### config.mk
export PLATFORM = ihp-sg13g2
export DESIGN_NAME = display_scan_controller_flat
export DESIGN_NICKNAME = d
export VERILOG_FILES = /design/src/rtl/display_scan_controller_if.sv /design/src/rtl/display_scan_controller.sv /design/src/flat_wrapper.sv
export SDC_FILE = /design/constraint.sdc
export NUM_CORES = 1
export LEC_CHECK = 0
export BUFFER_PORTS_ARGS = -buffer_cell sg13g2_buf_4
export CORE_MARGIN = 24
export CORE_UTILIZATION = 40
export DETAILED_ROUTE_END_ITERATION = 8
export HOLD_SLACK_MARGIN = 0.12
export PLACE_DENSITY = 0.67
export SYNTH_ARGS = -nofsm -noshare
export SYNTH_HDL_FRONTEND = slang
export SYNTH_SLANG_ARGS = --single-unit
### constraint.sdc
create_clock -name clk -period 1.65 [get_ports clk]
set_input_delay 0.33 -clock clk [delete_from_list [all_inputs] [get_ports clk]]
set_output_delay 0.33 -clock clk [all_outputs]
set_load 0.005 [all_outputs]
### src/rtl/display_scan_controller_if.sv
// -----------------------------------------------------------------------------
// display_scan_controller_if
//   Groups the update handshake and the display drive outputs of the scan
//   controller.
//
//   load       : update request, master -> slave
//   digits_in  : BCD digits, digit 0 in [3:0], master -> slave
//   ready      : no pending update, slave -> master
//   valor      : code for the shared 7-segment decoder (4'hF = blank)
//   digit_en   : active-low one-hot digit enable
//   frame_tick : one-cycle pulse on the last cycle of each frame
//
//   master : the update source / observer (drives load and digits_in)
//   slave  : the scan controller
// -----------------------------------------------------------------------------
interface display_scan_controller_if #(
    parameter int NUM_DIGITS = 4
);
    logic                      load;
    logic [4*NUM_DIGITS-1:0]   digits_in;
    logic                      ready;
    logic [3:0]                valor;
    logic [NUM_DIGITS-1:0]     digit_en;
    logic                      frame_tick;

    modport master (
        output load,
        output digits_in,
        input  ready,
        input  valor,
        input  digit_en,
        input  frame_tick
    );

    modport slave (
        input  load,
        input  digits_in,
        output ready,
        output valor,
        output digit_en,
        output frame_tick
    );
endinterface

### src/rtl/display_scan_controller.sv
// -----------------------------------------------------------------------------
// display_scan_controller
//   Time-multiplexed scan of NUM_DIGITS common-anode digits through one
//   shared 7-segment decoder. Each digit slot lasts REFRESH_DIV cycles and
//   begins with BLANK_CYCLES guard cycles (all digits off, valor = 4'hF) to
//   avoid ghosting. New digits arrive through a load/ready handshake into a
//   pending buffer and are copied to the displayed buffer only at frame end,
//   so a frame never shows a mix of old and new digits.
//
//   Ports:
//     clk  : clock, rising edge
//     rst  : synchronous active-high reset
//     bus  : display_scan_controller_if.slave
//            (load, digits_in, ready, valor, digit_en, frame_tick)
//
//   Optional feature macro: LEADING_ZERO_BLANK_EN
//     When defined, digit i (i >= 1) is blanked during its SHOW phase if it
//     and all higher digits are zero. Digit 0 is always shown.
//
//   All outputs are registered: the next-state values are decoded and the
//   output flops load them together with the state flops.
// -----------------------------------------------------------------------------
module display_scan_controller #(
    parameter int NUM_DIGITS   = 4,
    parameter int REFRESH_DIV  = 50000,
    parameter int BLANK_CYCLES = 2
) (
    input  logic                      clk,
    input  logic                      rst,
    display_scan_controller_if.slave  bus
);
    localparam int SLOT_W = $clog2(REFRESH_DIV);
    localparam int IDX_W  = $clog2(NUM_DIGITS);

    localparam logic [SLOT_W-1:0] SLOT_LAST  = SLOT_W'(REFRESH_DIV - 1);
    localparam logic [SLOT_W-1:0] BLANK_LAST = SLOT_W'(BLANK_CYCLES - 1);
    localparam logic [IDX_W-1:0]  IDX_LAST   = IDX_W'(NUM_DIGITS - 1);

    typedef enum logic {
        BLANK,
        SHOW
    } state_t;

    state_t                      state_q, state_d;
    logic [SLOT_W-1:0]           slot_q, slot_d;
    logic [IDX_W-1:0]            idx_q, idx_d;
    logic [NUM_DIGITS-1:0][3:0]  pend_q, pend_d;
    logic [NUM_DIGITS-1:0][3:0]  disp_q, disp_d;
    logic                        pend_valid_q, pend_valid_d;
    logic                        ready_q, ready_d;
    logic [3:0]                  valor_q, valor_d;
    logic [NUM_DIGITS-1:0]       en_q, en_d;
    logic                        tick_q, tick_d;

    logic                        slot_end;
    logic                        frame_end;
    logic                        blank_lz;
`ifdef LEADING_ZERO_BLANK_EN
    logic [NUM_DIGITS-1:0]       lz;
    logic                        zero_run;
`endif

    always_comb begin
        state_d      = state_q;
        slot_d       = slot_q;
        idx_d        = idx_q;
        pend_d       = pend_q;
        disp_d       = disp_q;
        pend_valid_d = pend_valid_q;
        blank_lz     = 1'b0;
`ifdef LEADING_ZERO_BLANK_EN
        lz           = '0;
        zero_run     = 1'b1;
`endif

        slot_end  = (slot_q == SLOT_LAST);
        frame_end = slot_end && (idx_q == IDX_LAST);

        // Slot and digit counters
        if (slot_end) begin
            slot_d = '0;
            idx_d  = (idx_q == IDX_LAST) ? '0 : idx_q + IDX_W'(1);
        end else begin
            slot_d = slot_q + SLOT_W'(1);
        end

        case (state_q)
            BLANK:   if (slot_q == BLANK_LAST) state_d = SHOW;
            SHOW:    if (slot_end)             state_d = BLANK;
            default:                           state_d = BLANK;
        endcase

        // Commit uses the flag as it stood before this cycle, so a load taken
        // on the frame-end cycle waits for the following frame end. Capture
        // and commit are exclusive because capture needs the flag clear.
        if (frame_end && pend_valid_q) begin
            disp_d       = pend_q;
            pend_valid_d = 1'b0;
        end else if (bus.load && !pend_valid_q) begin
            pend_d       = bus.digits_in;
            pend_valid_d = 1'b1;
        end

`ifdef LEADING_ZERO_BLANK_EN
        // lz[i] = digit i and every higher digit are zero
        for (int i = NUM_DIGITS - 1; i >= 0; i--) begin
            zero_run = zero_run && (disp_d[i] == 4'd0);
            lz[i]    = zero_run;
        end
        blank_lz = (idx_d != '0) && lz[idx_d];
`endif

        // Output decode from next state so the flops present current state
        if ((state_d == SHOW) && !blank_lz) begin
            valor_d = disp_d[idx_d];
            en_d    = ~(NUM_DIGITS'(1) << idx_d);
        end else begin
            valor_d = 4'hF;
            en_d    = '1;
        end
        tick_d  = (slot_d == SLOT_LAST) && (idx_d == IDX_LAST);
        ready_d = ~pend_valid_d;
    end

    always_ff @(posedge clk) begin
        if (rst) begin
            state_q      <= BLANK;
            slot_q       <= '0;
            idx_q        <= '0;
            pend_q       <= '0;
            disp_q       <= '0;
            pend_valid_q <= 1'b0;
            ready_q      <= 1'b1;
            valor_q      <= 4'hF;
            en_q         <= '1;
            tick_q       <= 1'b0;
        end else begin
            state_q      <= state_d;
            slot_q       <= slot_d;
            idx_q        <= idx_d;
            pend_q       <= pend_d;
            disp_q       <= disp_d;
            pend_valid_q <= pend_valid_d;
            ready_q      <= ready_d;
            valor_q      <= valor_d;
            en_q         <= en_d;
            tick_q       <= tick_d;
        end
    end

    assign bus.ready      = ready_q;
    assign bus.valor      = valor_q;
    assign bus.digit_en   = en_q;
    assign bus.frame_tick = tick_q;
endmodule

### src/flat_wrapper.sv
// flat-port wrapper written by rule: the top's interface ports become plain ports
module display_scan_controller_flat 
#(
    parameter int NUM_DIGITS   = 4,
    parameter int REFRESH_DIV  = 50000,
    parameter int BLANK_CYCLES = 2
)
  (clk, rst, bus_load, bus_digits_in, bus_ready, bus_valor, bus_digit_en, bus_frame_tick);
  display_scan_controller_if #(.NUM_DIGITS(NUM_DIGITS)) bus_i ();
  input  logic clk;
  input  logic rst;
  input wire logic [$bits(bus_i.load)-1:0] bus_load;
  input wire logic [$bits(bus_i.digits_in)-1:0] bus_digits_in;
  output wire logic [$bits(bus_i.ready)-1:0] bus_ready;
  output wire logic [$bits(bus_i.valor)-1:0] bus_valor;
  output wire logic [$bits(bus_i.digit_en)-1:0] bus_digit_en;
  output wire logic [$bits(bus_i.frame_tick)-1:0] bus_frame_tick;
  assign bus_i.load = bus_load;
  assign bus_i.digits_in = bus_digits_in;
  assign bus_ready = bus_i.ready;
  assign bus_valor = bus_i.valor;
  assign bus_digit_en = bus_i.digit_en;
  assign bus_frame_tick = bus_i.frame_tick;
  display_scan_controller #(.NUM_DIGITS(NUM_DIGITS), .REFRESH_DIV(REFRESH_DIV), .BLANK_CYCLES(BLANK_CYCLES)) u_core (.clk(clk), .rst(rst), .bus(bus_i));
endmodule
Yosys cells after proc, flatten, opt, wreduce, memory -nomap -nowiden
Index checks and enable logic that the tools add are counted.

operators by class
  add/sub/neg operators = 2
  equal/unequal tests = 5
  reductions and logical operators = 7
  bitwise gates (word level) = 5
  magnitude comparators = 1
  shift-type cells = 1
  multiplexer cells = 11

operators by type and width
  kind                   number
  $eq 16x16->1 const B   2
  $mux 16                2
  $add 16x1->16 const B  1
  $eq 16x1->1 const B    1
  $bmux 4 s2             1
  $eq 2x2->1 const B     2
  $logic_and 1x1->1      4
  $mux 1                 4
  $mux 2                 2
  $mux 4                 1
  $not 1->1              4
  $not 4->4              1
  $shl 1x2->4 const A    1
  $lt 2x3->1 const B     1
  $add 2x1->2 const B    1
  $pmux 1 s2             1
  $reduce_and 2->1       1
  $reduce_or 2->1        1
  $logic_not 1->1        1

storage, ports and cells
  word-level logic and storage cells = 48
  flip-flop bits (word level) = 62
  output and inout port bits = 10
  input port bits = 19

Longest topological paths before layout
Gate-level depths: netlist of the first run.

  depth after elaboration = 6
  gate-level depth with buffers = 8
  depth with buffers taken out = 6

Least setup slack after synthesis of the first run
OpenSTA, ideal clock, no wires.

  kind = register to register
  from = register u_core.slot_q[0]
  to = register u_core.disp_q[10] (netlist name)
  period minus slack after synthesis = 1.255 ns
  arrival time = 1.128 ns
  setup time = 0.127 ns
  cell stages (with the launch flop) = 9
  path slack = 0.395 ns
  cell sequence = dfrbpq_1 -> nand4_1 -> buf_4 -> nor4_2 -> and3_1 -> buf_8 -> buf_16 -> nand2_2 -> a21oi_2

between the ends
  word-level cells in the longest chain between the ends = 4

RTL lines
  element                   RTL line                        RTL
  start: declaration        display_scan_controller.sv:45   logic [SLOT_W-1:0] slot_q, slot_d;
  start signal: assignment  display_scan_controller.sv:139  slot_q <= slot_d;
  $eq 16x16->1              display_scan_controller.sv:76   slot_end = (slot_q == SLOT_LAST);
  $logic_and 1x1->1         display_scan_controller.sv:77   frame_end = slot_end && (idx_q == IDX_LAST);
  $logic_and 1x1->1         display_scan_controller.sv:96   if (frame_end && pend_valid_q) begin
  $mux 16                   display_scan_controller.sv:96
  end signal: assignment    display_scan_controller.sv:142  disp_q <= disp_d;
  end: declaration          display_scan_controller.sv:48   logic [NUM_DIGITS-1:0][3:0] disp_q, disp_d;

Every way passes these cells.
A chain may end at the register's enable or synchronous reset.

Worst setup path after layout of the first run
  from = register u_core.slot_q[0]
  to = register u_core.disp_q[5] (netlist name)

The elaborated chain is that of the path after synthesis.

==> impl_metrics.toml, run 1 <==
[sta]
worst_hold_slack_ns = 0.1676
hold_viol_final = 0
max_freq_ghz = 0.7026
rsz0062_at_grt = "false"
worst_clock_skew_ns = 0.003150
slew_viol_final = 0
finalCritPeriodShare_pct = 86.27
slew_headroom_pct = 87.64
setup_viol = 0
setup_ws_ns = 0.2266
worst_pin_slew_ns = 0.3100
drv_fanout = 1
fin_crit_ns = 1.423
finalSetupTns_ns = 0

[place]
portBuffers = 28
gp_congestion = 0.4818
dp.cells = 428
place_area_sq_mm = 0.006537
hpwlAfterDp_um = 6903
detailedPlace.worstSlack_ns = 0.2411

[floorplan]
die_height_um = 167.8
ios = 29
rows = 31
die-area_sq_mm = 0.02817
die_w_um = 167.8
start_util_pct = 41.02
tapCellCount = 0
design.core.area_sq_mm = 0.01401

[synth]
ys_seq_area_share_pct = 52.87
ys_warn_count = 1
yosysUniqueCellTypes = 37
synth.area.top_cells = "dfrbpq_1 (53%), nand2_1 (8.1%), a21oi_1 (4.3%)"
yosys.area.top_type = "dfrbpq_1"
ys_ff_latch = 62
synth_cells = 333
synth_top_area_share_pct = 52.87
synth.avg_cell_area_sq_um = 17.25
syn-cell-area_sq_mm = 0.005744

[routing]
via_per_inst = 5.309
route.vias.total = 2373
wl_um = 8729
drt_iter0_markers = 96
drc_errors = 0
dr.pass1.iters = 4
ant_nets = 0
post_drt_wl_per_cell_um = 19.53

[cells_and_area]
post-route-util_pct = 49.55
synthToLayoutAreaGrowth_pct = 20.81
final_cell_count_no_fill = 447
final_cell_mix = "nand2_1 (64), dfrbpq_1 (62), tiehi (62), buf_4 (29), a21oi_1 (27)"
final_nets = 466
layout-drive-gt1-share_pct = 17.23
stdcell_area_sq_mm = 0.006940
n_antenna_cell = 0
fillers = 840
final_common_cell = "nand2_1"

[worst_setup_path]
crit_fanout = 8
crit_cells = 6
worstRegToRegCells = 6
setup.worst_path.end = "u_core.disp_q[5]$_SDFF_PP0_"
worst-setup-path-type = "reg2reg"
critPathSlowestCell = "and3_1"
path_cells = "nand4_1 -> nor4_2 -> and3_1 -> buf_1 -> nand2_1 -> a21oi_1"
worstSetupStartpointType = "flip-flop"
required_ns = 1.85
path_delay_family = "simple AND/OR/NAND/NOR gates"
arrival_ns = 1.63
rrSetupSlack_ns = 0.23
critPathLaunch = "u_core.slot_q[0]$_SDFF_PP0_"
max_stage_delay_ns = 0.30
reg2reg_to = "u_core.disp_q[5]$_SDFF_PP0_"
crit_path_end_kind = "flip-flop"
cp_num_buf_inv = 1
regToRegStartpoint = "u_core.slot_q[0]$_SDFF_PP0_"

[cts]
root_buffer = "buf_4"
clk_latency_ns = 0.33
clock_sinks = 62
cts_max_level = 4
cts_made_buffers = 17
hold_buffers = 0
cts_tree = "built"
cts_resized = 0
cts_buffer_depth = 2
post-cts-setup-buffer-count = 0
clk_pin_slew_ns = 0.03

[grt]
metal4_usage_pct = 0
gr-total-overflow = 0
busiest_layer = "Metal2"
grt_pass1_vias = 2556
antenna_found_initial = 0
grt_pass1_wl_um = 14640
grtUsageTotal_pct = 4.573
grt_use_metal3_pct = 7.840
grt_max_degree = 17
use_metal2_pct = 10.75

[run_status]
violations = "fanout limit"
outcome = "finished, violations left"

[min_path]
hp-class = "in2reg"
min-delay-start = "bus_digits_in[6]"

[power_and_ir_drop]
power_mw = 3.360
vdd_ir_drop_max_mv = 6.177
leakage_nw = 469.7
pwr_density_cell_mw_per_mm2 = 484.1

[run]
drv_cap = 0
==> registers in the layout (all words and copies together), names as in the netlist <==
signal,count
u_core.disp_q,16
u_core.pend_valid_q,1
u_core.bus.digit_en,4
u_core.bus.valor,4
u_core.bus.ready,1
u_core.bus.frame_tick,1
u_core.state_q,1
u_core.idx_q,2
u_core.pend_q,16
u_core.slot_q,16
==> cell families (layout without fill, tap and decap cells) <==
family	after synthesis	after routing	synth area share [%]
simple gates	171	171	26.60
flops	62	62	52.87
compound gates	51	51	9.602
buf+inv	27	80	5.212
xor+xnor	17	17	4.296
mux	4	4	1.295
other cells	1	62	0.1263
==> per-layer routing <==
layer	wire length [um]	part of all wire, %
Metal2	4521	52
Metal3	4104	47
Metal4	97	1.1
Metal5	5	0.057
==> tightest hold or removal path, delay by kind of cell <==
| family | cells | cell delay (ns) |
|---|---|---|
| buf+inv | 1 | 0.06 |
| compound gates | 1 | 0.05 |
| simple gates | 1 | 0.03 |
==> cells in the mapped netlist <==
| cell | instances |
|---|---|
| or2_1 | 2 |
| buf_8 | 3 |
| nor3_1 | 9 |
| buf_1 | 9 |
| a21oi_2 | 10 |
| tiehi | 1 |
| xor2_1 | 8 |
| and3_1 | 3 |
| or4_2 | 2 |
| nand2b_1 | 6 |
| inv_1 | 8 |
| nor2_2 | 1 |
| nor2_1 | 20 |
| dfrbpq_1 | 62 |
| buf_4 | 4 |
| nand3_1 | 17 |
| a21oi_1 | 27 |
| inv_2 | 1 |
| mux2_1 | 3 |
| mux2_2 | 1 |
| nor4_2 | 3 |
| xnor2_1 | 9 |
| nand3b_1 | 2 |
| nand2_2 | 10 |
| a221oi_1 | 3 |
| o21ai_1 | 6 |
| nor4_1 | 4 |
| a21o_1 | 5 |
| buf_2 | 1 |
| and2_1 | 6 |
| and4_1 | 1 |
| or2_2 | 2 |
| nand4_1 | 6 |
| buf_16 | 1 |
| or3_1 | 3 |
| nor2b_1 | 10 |
| nand2_1 | 64 |
==> layout make-up <==
cell class / instances / area [sq um] / area share [%]
tie cells: 62 / 450.0 / 6.484
clock buffers: 17 / 391.9 / 5.647
repair buffers: 52 / 598.8 / 8.627
clock inverters: 2 / 10.89 / 0.1569
multi-input cells: 243 / 2400 / 34.59
inverters: 9 / 50.80 / 0.7320
flip-flops and latches: 62 / 3037 / 43.76
==> worst min path at each step <==
stage | slack (ns) | cells past startpoint | end
3_3_place_gp | 0.29 | 2 | u_core.disp_q[7]$_SDFF_PP0_
4_1_cts | 0.15 | 3 | u_core.pend_q[4]$_SDFFE_PP0P_
5_1_grt | 0.14 | 3 | u_core.pend_q[6]$_SDFFE_PP0P_
3_5_place_dp | 0.29 | 2 | u_core.disp_q[1]$_SDFF_PP0_
2_1_floorplan | 0.27 | 2 | u_core.disp_q[5]$_SDFF_PP0_
6_report | 0.17 | 3 | u_core.pend_q[6]$_SDFFE_PP0P_
==> power breakdown <==
group	total, mW	internal [mW]	switching [mW]
combinational	0.128	0.0625	0.0659
sequential	2.09	2.07	0.0198
clock	1.14	0.732	0.409
total	3.36	2.86	0.495
Note: power is estimated with default switching activity, not from simulation.
==> inputs of run 2 (changes only) <==
--- a/config.mk
+++ b/config.mk
@@ -6,11 +6,13 @@
 export NUM_CORES = 1
 export LEC_CHECK = 0
 export BUFFER_PORTS_ARGS = -buffer_cell sg13g2_buf_4
+export CORE_ASPECT_RATIO = 1.1
 export CORE_MARGIN = 24
 export CORE_UTILIZATION = 40
 export DETAILED_ROUTE_END_ITERATION = 8
 export HOLD_SLACK_MARGIN = 0.12
 export PLACE_DENSITY = 0.67
+export REMOVE_ABC_BUFFERS = 1
 export SYNTH_ARGS = -nofsm -noshare
 export SYNTH_HDL_FRONTEND = slang
 export SYNTH_SLANG_ARGS = --single-unit
==> impl_metrics.toml, run 2 (synthesis results as in run 1) <==
[place]
portBuffers = 28
hpwlAfterDp_um = 7174
gp_congestion = 0.4763

[cells_and_area]
layout-drive-gt1-share_pct = 18.30
post-route-util_pct = 50.28
synthToLayoutAreaGrowth_pct = 20.94
final_cell_mix = "nand2_1 (64), dfrbpq_1 (62), tiehi (62), buf_4 (30), a21oi_1 (27)"
final_common_cell = "nand2_1"
top_regs = "u_core.disp_q x16, u_core.pend_q x16, u_core.slot_q x16"
n_antenna_cell = 0
final_nets = 467

[floorplan]
die_w_um = 162.3
design.core.area_sq_mm = 0.01382
rows = 32
die-area_sq_mm = 0.02818
start_util_pct = 41.57
tapCellCount = 0
die_height_um = 173.7
ios = 29

[worst_setup_path]
cp_num_buf_inv = 2
crit_path_end_kind = "flip-flop"
arrival_ns = 1.71
path_cells = "nand4_1 -> nor4_2 -> buf_1 -> buf_2 -> nand4_1 -> a21o_1 -> nand4_1"
path_delay_family = "simple AND/OR/NAND/NOR gates"
crit_cells = 7
required_ns = 1.87
crit_fanout = 7
critPathSlowestCell = "dfrbpq_1"
crit_path_frequent_cell = "nand4_1"
worstSetupStartpointType = "flip-flop"
worstRegToRegCells = 7
worst-setup-path-type = "reg2reg"
max_stage_delay_ns = 0.25

[power_and_ir_drop]
p_clk_share_pct = 34.0
p_comb_share_pct = 3.9
p_switching_mw = 0.5016
pwr_density_cell_mw_per_mm2 = 484.8
switching_share_pct = 14.89
leakage_nw = 463.5
pwr-share-seq_pct = 62.1
intPower_mw = 2.866
vdd_ir_drop_max_mv = 5.855

[grt]
grtUsageTotal_pct = 4.774
grt_pass1_wl_um = 15160
grt_pass1_vias = 2527
gr-total-overflow = 0
grt_max_degree = 17
antenna_found_initial = 0

[run_status]
violations = "fanout limit"
outcome = "finished, violations left"

[cts]
cts_tree = "built"
hold_buffers = 0
clk_latency_ns = 0.34
root_buffer = "buf_4"
clock_sinks = 62
cts_made_buffers = 17
clk_pin_slew_ns = 0.03
cts_max_level = 4
cts_resized = 0
cts_buffer_depth = 2
post-cts-setup-buffer-count = 0

[routing]
via_per_inst = 5.429
ant_nets = 0
wl_metal3_um = 3891
route.vias.total = 2432
dr.pass1.iters = 4
post_drt_wl_per_cell_um = 20.37
drc_errors = 0
route.metal4.wl_um = 156
wl_um = 9125
wl_metal2_um = 5078
drt_iter0_markers = 98

[sta]
finalSetupTns_ns = 0
worst_clock_skew_ns = 0.007403
worst_pin_slew_ns = 0.2730
max_freq_ghz = 0.6717
hold_viol_final = 0
slew_viol_final = 0
rsz0062_at_grt = "false"
finalCritPeriodShare_pct = 90.23
slew_headroom_pct = 89.11
fin_crit_ns = 1.489
drv_fanout = 1
setup_viol = 0

[min_path]
whs_path_depth = 2
hp-class = "in2reg"

[run]
drv_cap = 0
[run 2: cell types whose count changed in the layout (fill, tap and decap cells not counted), sizes merged]
cell / before / now
buf: 69 / 70
[run 2: through the flow]
step	setup slack (ns)	hold WS [ns]	std cells	cell area, sq um	total power [mW]
2_1_floorplan	-0.1678	0.2661	376	5939	2.160
3_3_place_gp	0.2272	0.2839	429	6545	2.239
3_5_place_dp	0.2181	0.2872	429	6545	2.243
4_1_cts	0.1947	0.1490	448	6947	3.399
5_1_grt	0.03668	0.1339	448	6947	3.487
6_report	0.1613	0.1531	448	6947	3.368
[run 2: worst register-to-register path, delay by kind of cell, from the launching register on]
| kind | cells | stage delay [ns] |
|---|---|---|
| and+or+nand+nor | 4 | 0.65 |
| AOI/OAI and AO/OA | 1 | 0.15 |
| DFF | 1 | 0.25 |
| buffers and inverters | 2 | 0.30 |
[run 2: worst paths after layout]
| kind | end | slack [ns] | start |
|---|---|---|---|
| max | u_core.bus.valor[1]$_SDFF_PP1_ | 0.16 | u_core.slot_q[0]$_SDFF_PP0_ |
| min | u_core.disp_q[9]$_SDFF_PP0_ | 0.15 | rst |
| max reg2reg | u_core.bus.valor[1]$_SDFF_PP1_ | 0.16 | u_core.slot_q[0]$_SDFF_PP0_ |
| min reg2reg | u_core.disp_q[6]$_SDFF_PP0_ | 0.29 | u_core.disp_q[6]$_SDFF_PP0_ |
[run 2: power by group through the flow]
stage	sequential, mW	clock, mW	combinational [mW]
after floorplan	2.10	0	0.0570
after global placement	2.11	0	0.132
after detailed placement	2.11	0	0.134
after CTS	2.09	1.17	0.135
after global routing	2.09	1.24	0.153
final	2.09	1.15	0.132
[run 2: cell type report]
type	instances	area, sq um
fill	791	6871
sequential	62	3037
multi-input combinational	243	2400
timing repair buffer	53	606.0
tie	62	450.0
clock buffer	17	391.9
inverter	9	50.80
clock inverter	2	10.89
[run 2: layer usage]
metal | part of all wire, % | track usage [%] | vias to the layer above
Metal2 | 56 | 12.18 | 1058
Metal5 | 0 | 0 | -
Metal4 | 1.7 | 0.1576 | 0
Metal1 | - | - | 1340
Metal3 | 43 | 7.277 | 34
==> inputs of run 3 (changes only) <==
--- a/config.mk
+++ b/config.mk
@@ -6,6 +6,7 @@
 export NUM_CORES = 1
 export LEC_CHECK = 0
 export BUFFER_PORTS_ARGS = -buffer_cell sg13g2_buf_4
+export CAP_MARGIN = 10
 export CORE_ASPECT_RATIO = 1.1
 export CORE_MARGIN = 24
 export CORE_UTILIZATION = 40
==> constraint.sdc (replaced) <==
create_clock -name clk -period 1.8 [get_ports clk]
set_input_delay 0.36 -clock clk [delete_from_list [all_inputs] [get_ports clk]]
set_output_delay 0.36 -clock clk [all_outputs]
set_load 0.005 [all_outputs]
==> impl_metrics.toml, run 3 (synthesis results as in run 1) <==
[place]
detailedPlace.worstSlack_ns = 0.2295
dp.cells = 425
portBuffers = 28
gp_congestion = 0.4787
hpwlAfterDp_um = 7140

[sta]
max_freq_ghz = 0.6227
slew_headroom_pct = 87.42
drv_fanout = 1
fin_crit_ns = 1.606
worst_pin_slew_ns = 0.3155
setup_viol = 0
setup_ws_ns = 0.1941
finalCritPeriodShare_pct = 89.22
worst_clock_skew_ns = 0.002348
hold_viol_final = 0
slew_viol_final = 0
rsz0062_at_grt = "false"

[cells_and_area]
n_antenna_cell = 0
synthToLayoutAreaGrowth_pct = 20.12
final_nets = 463
final_cell_mix = "nand2_1 (64), dfrbpq_1 (62), tiehi (62), buf_4 (29), a21oi_1 (27)"
top_regs = "u_core.disp_q x16, u_core.pend_q x16, u_core.slot_q x16"
final_common_cell = "nand2_1"
fillers = 806
layout-drive-gt1-share_pct = 16.89
final_cell_count_no_fill = 444

[grt]
use_metal2_pct = 12.04
antenna_found_initial = 0
grt_pass1_vias = 2482
busiest_layer = "Metal2"
metal4_usage_pct = 0.04728
gr-total-overflow = 0
grt_use_metal3_pct = 7.463
grtUsageTotal_pct = 4.771
grt_max_degree = 17
grt_pass1_wl_um = 15130

[power_and_ir_drop]
leakage_nw = 463.9
vdd_ir_drop_max_mv = 11.88
pwr_density_cell_mw_per_mm2 = 446.7

[run_status]
violations = "fanout limit"
outcome = "finished, violations left"

[worst_setup_path]
max_stage_delay_ns = 0.32
regToRegStartpoint = "u_core.slot_q[0]$_SDFF_PP0_"
path_delay_family = "simple AND/OR/NAND/NOR gates"
cp_num_buf_inv = 1
arrival_ns = 1.81
crit_path_end_kind = "flip-flop"
crit_fanout = 8
path_cells = "nand4_1 -> nor4_2 -> and3_1 -> buf_1 -> nand2_1 -> a21oi_1"
reg2reg_to = "u_core.disp_q[1]$_SDFF_PP0_"
critPathSlowestCell = "nor4_2"
required_ns = 2.00
crit_cells = 6
worstRegToRegCells = 6
worst-setup-path-type = "reg2reg"
worstSetupStartpointType = "flip-flop"
rrSetupSlack_ns = 0.19

[floorplan]
ios = 29
rows = 32
die_height_um = 173.7
start_util_pct = 41.57
tapCellCount = 0
design.core.area_sq_mm = 0.01382
die-area_sq_mm = 0.02818
die_w_um = 162.3

[cts]
cts_buffer_depth = 2
clk_latency_ns = 0.33
cts_max_level = 4
cts_resized = 0
clk_pin_slew_ns = 0.03
root_buffer = "buf_4"
clock_sinks = 62
post-cts-setup-buffer-count = 0
hold_buffers = 0
cts_tree = "built"
cts_made_buffers = 17

[min_path]
hp-class = "in2reg"
min-delay-start = "bus_digits_in[13]"
hold_end = "u_core.pend_q[13]$_SDFFE_PP0P_"
whs_path_depth = 3

[routing]
via_per_inst = 5.347
route.vias.total = 2374
drt_iter0_markers = 84
wl_metal2_um = 5153
wl_metal3_um = 3906
dr.pass1.iters = 4
ant_nets = 0
route.metal4.wl_um = 130
wl_um = 9190
drc_errors = 0
post_drt_wl_per_cell_um = 20.70

[run]
drv_cap = 0
run 3: cell count changes in the layout (fill, tap and decap cells not counted), sizes merged:
cell / delta
buf: -4
run 3: metal layers:
metal   vias up  share of wire, %
Metal1     1329                 -
Metal2     1014                56
Metal3       31                43
Metal4        0               1.4
Metal5        -                 0
run 3: worst max-delay path by stage:
stage / from / endpoint / slack, ns
after global placement: u_core.slot_q[0]$_SDFF_PP0_ / u_core.disp_q[5]$_SDFF_PP0_ / 0.29
final: u_core.slot_q[0]$_SDFF_PP0_ / u_core.disp_q[1]$_SDFF_PP0_ / 0.19
after CTS: u_core.slot_q[0]$_SDFF_PP0_ / u_core.disp_q[1]$_SDFF_PP0_ / 0.21
after floorplan: u_core.slot_q[0]$_SDFF_PP0_ / u_core.disp_q[10]$_SDFF_PP0_ / -0.02
after global routing: u_core.slot_q[0]$_SDFF_PP0_ / u_core.disp_q[1]$_SDFF_PP0_ / 0.05
after detailed placement: u_core.slot_q[0]$_SDFF_PP0_ / u_core.disp_q[1]$_SDFF_PP0_ / 0.23
run 3: through the flow:
| stage | instance area [sq um] | power, mW | utilization [%] | setup TNS [ns] | hold slack [ns] |
|---|---|---|---|---|---|
| floorplan | 5939 | 1.980 | - | -0.1840 | 0.2661 |
| global placement | 6497 | 2.053 | 47.02 | 0 | 0.2846 |
| detailed placement | 6497 | 2.054 | 47.02 | 0 | 0.2846 |
| CTS | 6900 | 3.116 | 49.93 | 0 | 0.1734 |
| global route | 6900 | 3.192 | 49.93 | 0 | 0.1616 |
| finish | 6900 | 3.082 | 49.93 | 0 | 0.1939 |
run 3: layout make-up:
class                           instances  area [sq um]  share of cell area (%)
Tie cell                               62         450.0                   6.521
Timing Repair Buffer                   49         558.8                   8.099
Sequential cell                        62          3037                   44.02
Clock buffer                           17         391.9                   5.680
Clock inverter                          2         10.89                  0.1578
Multi-Input combinational cell        243          2400                   34.79
Inverter                                9         50.80                  0.7363
run 3: worst register-to-register path, delay by kind of cell, from the launching register on:
family	cells	stage delay, ns
AO/OA/AOI/OAI	1	0.09
flip-flops	1	0.25
buffers and inverters	1	0.21
AND/OR/NAND/NOR	4	0.92
run 3: power breakdown:
part,switching (mW),internal (mW)
sequential,0.0192,1.90
clock,0.374,0.672
combinational,0.0628,0.0569
